$ cat config.mk
export PLATFORM = ihp-sg13g2
export DESIGN_NAME = serial_suber
export DESIGN_NICKNAME = d
export VERILOG_FILES = /design/src/rtl/serial_suber.sv
export SDC_FILE = /design/constraint.sdc
export NUM_CORES = 1
export LEC_CHECK = 0
export BUFFER_PORTS_ARGS = -buffer_cell sg13g2_buf_2
export CORE_MARGIN = 20
export CORE_UTILIZATION = 51
export CTS_BUF_LIST = sg13g2_buf_2 sg13g2_buf_4 sg13g2_buf_8
export DETAILED_ROUTE_END_ITERATION = 16
export PLACE_DENSITY = 0.87
export SLEW_MARGIN = 20
export SYNTH_ARGS = -nofsm -noshare
export SYNTH_HDL_FRONTEND = slang
export SYNTH_SLANG_ARGS = --single-unit
export TNS_END_PERCENT = 10
$ cat constraint.sdc
create_clock -name clk -period 1.8 [get_ports clk]
set_input_delay 0.09 -clock clk [delete_from_list [all_inputs] [get_ports clk]]
set_output_delay 0.09 -clock clk [all_outputs]
set_load 0.05 [all_outputs]
$ cat src/rtl/serial_suber.sv
// Digit-serial borrow-ripple subtractor: D = A - B - Bin (mod 2^N), W bits per clock.
// Optional signed-overflow flag enabled by defining SUBER_OVF_EN.
module serial_suber #(
    parameter int N = 16,
    parameter int W = 4
) (
    input  logic         clk,
    input  logic         rst_n,
    input  logic         start,
    input  logic [N-1:0] A,
    input  logic [N-1:0] B,
    input  logic         Bin,
    output logic         busy,
    output logic         done,
    output logic [N-1:0] D,
    output logic         Bout,
    output logic         ovf
);

    localparam int K  = N / W;
    localparam int IW = (K > 1) ? $clog2(K) : 1;

    typedef enum logic [1:0] {IDLE, RUN, DONE} state_t;

    state_t        state;
    logic [N-1:0]  a_r, b_r, res_r;
    logic          borrow;
    logic [IW-1:0] idx;

    logic [W-1:0]  dig;
    logic [W:0]    chain;
    logic [N-1:0]  res_next;
    logic          last;

    assign last = (idx == IW'(K - 1));

    // Shared W-bit ripple stage operating on the digit selected by idx
    always_comb begin
        chain    = '0;
        dig      = '0;
        chain[0] = borrow;
        for (int unsigned i = 0; i < W; i++) begin
            dig[i]     = a_r[idx*W + i] ^ b_r[idx*W + i] ^ chain[i];
            chain[i+1] = (~a_r[idx*W + i] & (b_r[idx*W + i] | chain[i]))
                       | (b_r[idx*W + i] & chain[i]);
        end
        res_next             = res_r;
        res_next[idx*W +: W] = dig;
    end

    always_ff @(posedge clk or negedge rst_n) begin
        if (!rst_n) begin
            state  <= IDLE;
            busy   <= 1'b0;
            done   <= 1'b0;
            D      <= '0;
            Bout   <= 1'b0;
            a_r    <= '0;
            b_r    <= '0;
            res_r  <= '0;
            borrow <= 1'b0;
            idx    <= '0;
        end else begin
            case (state)
                IDLE, DONE: begin
                    done <= 1'b0;
                    if (start) begin
                        a_r    <= A;
                        b_r    <= B;
                        borrow <= Bin;
                        res_r  <= '0;
                        idx    <= '0;
                        busy   <= 1'b1;
                        state  <= RUN;
                    end else begin
                        state  <= IDLE;
                    end
                end
                RUN: begin
                    res_r  <= res_next;
                    borrow <= chain[W];
                    idx    <= idx + 1'b1;
                    if (last) begin
                        D     <= res_next;
                        Bout  <= chain[W];
                        idx   <= '0;
                        busy  <= 1'b0;
                        done  <= 1'b1;
                        state <= DONE;
                    end
                end
                default: state <= IDLE;
            endcase
        end
    end

`ifdef SUBER_OVF_EN
    always_ff @(posedge clk or negedge rst_n) begin
        if (!rst_n)
            ovf <= 1'b0;
        else if (state == RUN && last)
            ovf <= (a_r[N-1] != b_r[N-1]) & (res_next[N-1] != a_r[N-1]);
    end
`else
    assign ovf = 1'b0;
`endif

endmodule

==> results of run 1 <==
[metal layers]
metal	vias up	global-route usage	wire length, µm	part of all wire
Metal4	0	0	120	0.012
Metal3	32	0.103	4380	0.43
Metal2	1052	0.175	5660	0.56
Metal1	1213	-	-	-
Metal5	-	0	0	0
[through the flow]
| stage | hold WS, ns | power (µW) | instance area (µm²) |
|---|---|---|---|
| after floorplan | 0.187 | 5220 | 5690 |
| after global placement | 0.273 | 5700 | 6250 |
| after detailed placement | 0.279 | 5810 | 6250 |
| after CTS | 0.0491 | 6950 | 7260 |
| after global routing | 0.0404 | 7260 | 7260 |
| final | 0.0675 | 6930 | 7260 |
[final cells by class]
| type | instances | area (µm²) | area share |
|---|---|---|---|
| Clock inverter | 12 | 65.3 | 0.00900 |
| Inverter | 2 | 10.9 | 0.00150 |
| Timing Repair Buffer | 116 | 1250 | 0.172 |
| Clock buffer | 17 | 392 | 0.0540 |
| Tie cell | 1 | 7.26 | 0.00100 |
| Multi-Input combinational cell | 166 | 2200 | 0.304 |
| Sequential cell | 68 | 3330 | 0.459 |
[power by group]
group / internal, µW / switching, µW
combinational: 1130 / 1430
sequential: 3010 / 260
clock: 689 / 415
[tightest hold or removal path: cells and delay by family]
kind                   cells  cell delay [ns]
AO/OA/AOI/OAI              3             0.19
buffers and inverters      1             0.06
[logic make-up after synthesis]
kind of cell,Yosys count,share of synthesized area
AO/OA/AOI/OAI,33,0.0564
XOR/XNOR,6,0.0153
buffers and inverters,15,0.0258
flip-flops,68,0.585
multiplexers,52,0.194
other,1,0.00128
AND/OR/NAND/NOR,75,0.122
[state kept, by name, indices dropped and copies added, names as in the netlist]
signal,flops
borrow,1
idx,2
done,1
busy,1
a_r,16
state,2
b_r,16
res_r,12
D,16
Bout,1
[path summary, 6_finish.rpt]
kind | end | slack, ns | startpoint
setup / recovery | Bout | 0.17 | idx[0]
hold / removal | borrow | 0.07 | Bin
setup reg to reg | Bout | 0.17 | idx[0]
hold reg to reg | res_r[8] | 0.29 | res_r[8]
max in group asynchronous | D[2] | 0.83 | rst_n
min in group asynchronous | D[14] | 0.34 | rst_n
[cells in the mapped netlist, drive strengths merged]
library cell,n
mux4,8
nand2,20
xnor2,4
xor2,2
mux2,44
nand4,3
nor3,5
a21oi,2
dfrbpq,68
buf,13
tielo,1
nor4,1
a22oi,2
inv,2
a21o,5
or4,8
and2,2
o21ai,24
nor2b,9
nand3,10
nand2b,7
nor2,10
==> results_dict.tcl, run 1 <==
set metrics [dict create \
    cts_hold_buf 34 \
    drcViolationCount 0 \
    period_share 0.906 \
    yosysWarnings 1 \
    maxSlewViolCount 0 \
    drt-vias-per-instance 6.01 \
    hold_viol 0 \
    ys_types 26 \
    tightest_slew_ns 0.369 \
    cts_resized 0 \
    setup_viol 0 \
    gr-usage-all-layers 0.0673 \
    clkSinkCount 68 \
    cts.clk_slew.worst_paths_ns 0.03 \
    place.gp.congestion 0.533 \
    wl_per_cell_um 26.6 \
    insertion_delay_ns 0.34 \
    grt_pass1_wl_mm 15.8 \
    fin_ws_ns 0.169 \
    initial_core_util 0.530 \
    layout_commonest_cell "dfrbpq_1" \
    cp.depth 7 \
    cp.required_ns 2.02 \
    rsz0062_at_grt "no" \
    cpMostUsedCell "buf_1" \
    cts_buffers 17 \
    cts-root-buf "buf_4" \
    htree_levels 4 \
    cp.arrival_ns 1.85 \
    routed_wl_mm 10.2 \
    fill_cells 450 \
    crit_path_end_kind "register" \
    fin_crit_ns 1.63 \
    fin_nets 408 \
    synth_area_leaders "dfrbpq_1 (59%), mux2_1 (14%), mux4_1 (5.4%), o21ai_1 (3.8%), nand2_1 (2.6%)" \
    cp_top_family "buffers and inverters" \
    slowest_delay_ns 0.31 \
    preCtsSetupSlack_ns 0.200 \
    ioPinCount 56 \
    vias 2297 \
    fmax_ghz 0.613 \
    synth-seq-cells 68 \
    core-area_um2 10700 \
    tritoncts "done" \
    finClkSkew_ns 0.00494 \
    fp.dieW_um 146 \
    final_cell_mix "dfrbpq_1 (68), buf_2 (54), mux2_1 (44)" \
    area_growth_pct 27.6 \
    status "finished, violations left" \
    drt_iter0_drc 91 \
    cp_max_fo 8 \
    grt_pass1_vias 2394 \
    hold_path_class "in2reg" \
    whs_path_depth 4 \
    tns_ns 0 \
    crit_slowest_cell "mux4_1" \
    grt_max_degree 17 \
    drtPass1Iterations 4 \
    synthCells 250 \
    ant_nets 0 \
    rows 27 \
    violations "max-fanout violations" \
    drv_fanout 1 \
    r2r_cells 7 \
    leakage_uw 0.283 \
    yosys.area.top_type_share 0.585 \
    syn_avg_cell_area_um2 22.8 \
    max-vdd-ir-drop_v 0.0103 \
    taps 0 \
    post-cts-setup-buffer-count 0 \
    port_buffers 54 \
    powerDensity_nw_per_um2 955 \
    synth_area_leader_cell "dfrbpq_1" \
    critPathBufInv 2 \
    max_cap_viol_count 0 \
    path_class "reg2reg" \
    relSlewSlack 0.853 \
    dieHeight_um 146 \
    seq_area_frac_synth 0.585 \
    grt.overflow.total 0 \
    antennaDiodeCount 0 \
    antenna_found_initial 0 \
    syn_nets 286 \
    detailed_place_hpwl_mm 7.41 \
    worstPathCellList "buf_1 -> mux4_1 -> nor2b_1 -> nor4_2 -> buf_1 -> o21ai_1 -> a21o_1" \
    utilization 0.677 \
    placed_cells 319 \
    drive_above_1_share 0.191 \
    synthesis.area_um2 5690 \
    clock_path_buffers 2 \
    die-area_um2 21200 \
    final_cells 382 \
    start_kind "register" \
]
Power figures use the tool's default switching activity.
==> inputs of run 2 (changes only) <==
CORE_ASPECT_RATIO = 0.6   (was default)
==> run 2 against run 1 <==
Against the previous run: the run still ends with max-fanout violations unresolved; wire length is 6.1% higher; worst hold slack worse by 0.040 ns; die area is 1.3% higher; utilization is 3.3 points higher; largest power group unchanged.
==> results_dict.tcl, run 2 (synthesized netlist as in run 1, its figures left out) <==
set metrics [dict create \
    relSlewSlack 0.885 \
    taps 0 \
    setup_viol 0 \
    fmax_ghz 0.616 \
    critPathBufInv 2 \
    fin_crit_ns 1.62 \
    grt.metal3_usage 0.119 \
    routed_wl_mm 10.8 \
    status "finished, violations left" \
    cts_buffers 17 \
    rsz0062_at_grt "no" \
    fin_nets 412 \
    grt_pass1_wl_mm 16.9 \
    use_metal4 0.000221 \
    final_cells 386 \
    worstPathCellList "buf_2 -> mux4_1 -> nor2b_1 -> nor4_2 -> buf_1 -> or4_1 -> nand4_1" \
    final_cell_mix "dfrbpq_1 (68), buf_2 (56), mux2_1 (44)" \
    drtPass1Iterations 4 \
    cp_max_fo 8 \
    antennaDiodeCount 0 \
    crit_slowest_cell "dfrbpq_1" \
    grt_pass1_vias 2462 \
    cp.arrival_ns 1.81 \
    leakage_uw 0.248 \
    tightest_slew_ns 0.288 \
    start_kind "register" \
    crit_path_end_kind "register" \
    drt-vias-per-instance 5.94 \
    violations "max-fanout violations" \
    tns_ns 0 \
    die-area_um2 21500 \
    drive_above_1_share 0.194 \
    cp_top_family "simple AND/OR/NAND/NOR gates" \
    place.gp.congestion 0.527 \
    slowest_delay_ns 0.25 \
    antenna_found_initial 0 \
    area_growth_pct 28.0 \
    vias 2294 \
    powerDensity_nw_per_um2 964 \
    placed_cells 324 \
    drcViolationCount 0 \
    rows 20 \
    hold_viol 0 \
    fill_cells 436 \
    grt_max_degree 17 \
    gr-usage-all-layers 0.0721 \
    ant_nets 0 \
    grt_busiest_layer "Metal2" \
    clkSinkCount 68 \
    path_class "reg2reg" \
    tritoncts "done" \
    cts.clk_slew.worst_paths_ns 0.03 \
    initial_core_util 0.554 \
    post-cts-setup-buffer-count 0 \
    grtUsagemetal2 0.177 \
    drt_iter0_drc 90 \
    detailed_place_hpwl_mm 7.99 \
    fp.dieW_um 176 \
    layout_commonest_cell "dfrbpq_1" \
    wl_per_cell_um 27.9 \
    ioPinCount 56 \
    clock_path_buffers 2 \
    cp.required_ns 1.99 \
    insertion_delay_ns 0.34 \
    hold_path_class "in2reg" \
    max_cap_viol_count 0 \
    max-vdd-ir-drop_v 0.0170 \
    period_share 0.902 \
    htree_levels 4 \
    grt.overflow.total 0 \
    port_buffers 54 \
    finClkSkew_ns 0.0113 \
    cts-root-buf "buf_4" \
    top_regs "D: 16 flops, a_r: 16 flops, b_r: 16 flops" \
    dieHeight_um 122 \
    maxSlewViolCount 0 \
    core-area_um2 10300 \
    drv_fanout 1 \
]
-- run 2: cell count changes in the layout (fill, tap and decap cells not counted) --
cell | before | now
buf_1 | 28 | 31
buf_2 | 54 | 56
dlygate4sd3_1 | 34 | 33
-- run 2: power by group --
part / total (µW) / switching (µW) / internal (µW)
clock network: 1110 / 425 / 690
registers: 3280 / 275 / 3010
logic: 2630 / 1480 / 1150
-- run 2: path summary, 6_finish.rpt --
check	startpoint	to	slack [ns]	depth (start not counted)
setup / recovery	idx[0]	res_r[7]	0.18	7
hold / removal	start	state[0]	0.03	3
setup reg to reg	idx[0]	res_r[7]	0.18	7
hold reg to reg	res_r[1]	res_r[1]	0.28	2
max in group asynchronous	rst_n	D[1]	0.93	4
min in group asynchronous	rst_n	res_r[11]	0.35	2
-- run 2: per-stage QoR --
stage	worst slack, ns	util	area [µm²]	hold WS (ns)	power, µW
after floorplan	0.489	-	5690	0.187	5220
after global placement	0.339	0.612	6290	0.273	5730
after detailed placement	0.202	0.612	6290	0.279	5850
after CTS	0.193	0.709	7280	0.0237	7030
after global routing	0.0283	0.709	7280	0.0516	7390
final	0.177	0.709	7280	0.0278	7020
-- run 2: metal layers --
metal | vias to the layer above | share of wire | wire, µm
Metal4 | 0 | 0.0082 | 88
Metal1 | 1226 | - | -
Metal5 | - | 0 | 0
Metal3 | 25 | 0.47 | 5090
Metal2 | 1043 | 0.52 | 5600
-- run 2: cell type report --
class | count | area, µm² | share of cell area
clock buffer | 17 | 392 | 0.0538
clock inverter | 12 | 65.3 | 0.00897
inverter | 2 | 10.9 | 0.00149
multi-input combinational | 166 | 2200 | 0.303
sequential | 68 | 3330 | 0.457
tie | 1 | 7.26 | 0.000997
timing repair buffer | 120 | 1270 | 0.175
-- run 2: timing repair --
item	CTS	global route
gates resized for setup	0	0
hold buffers	33	0
hold endpoints to repair	35	0
-- run 2: worst min-delay path, cell delays in order --
cell	delay (ns)
buf_2	0.06
nand2b_1	0.10
o21ai_1	0.07
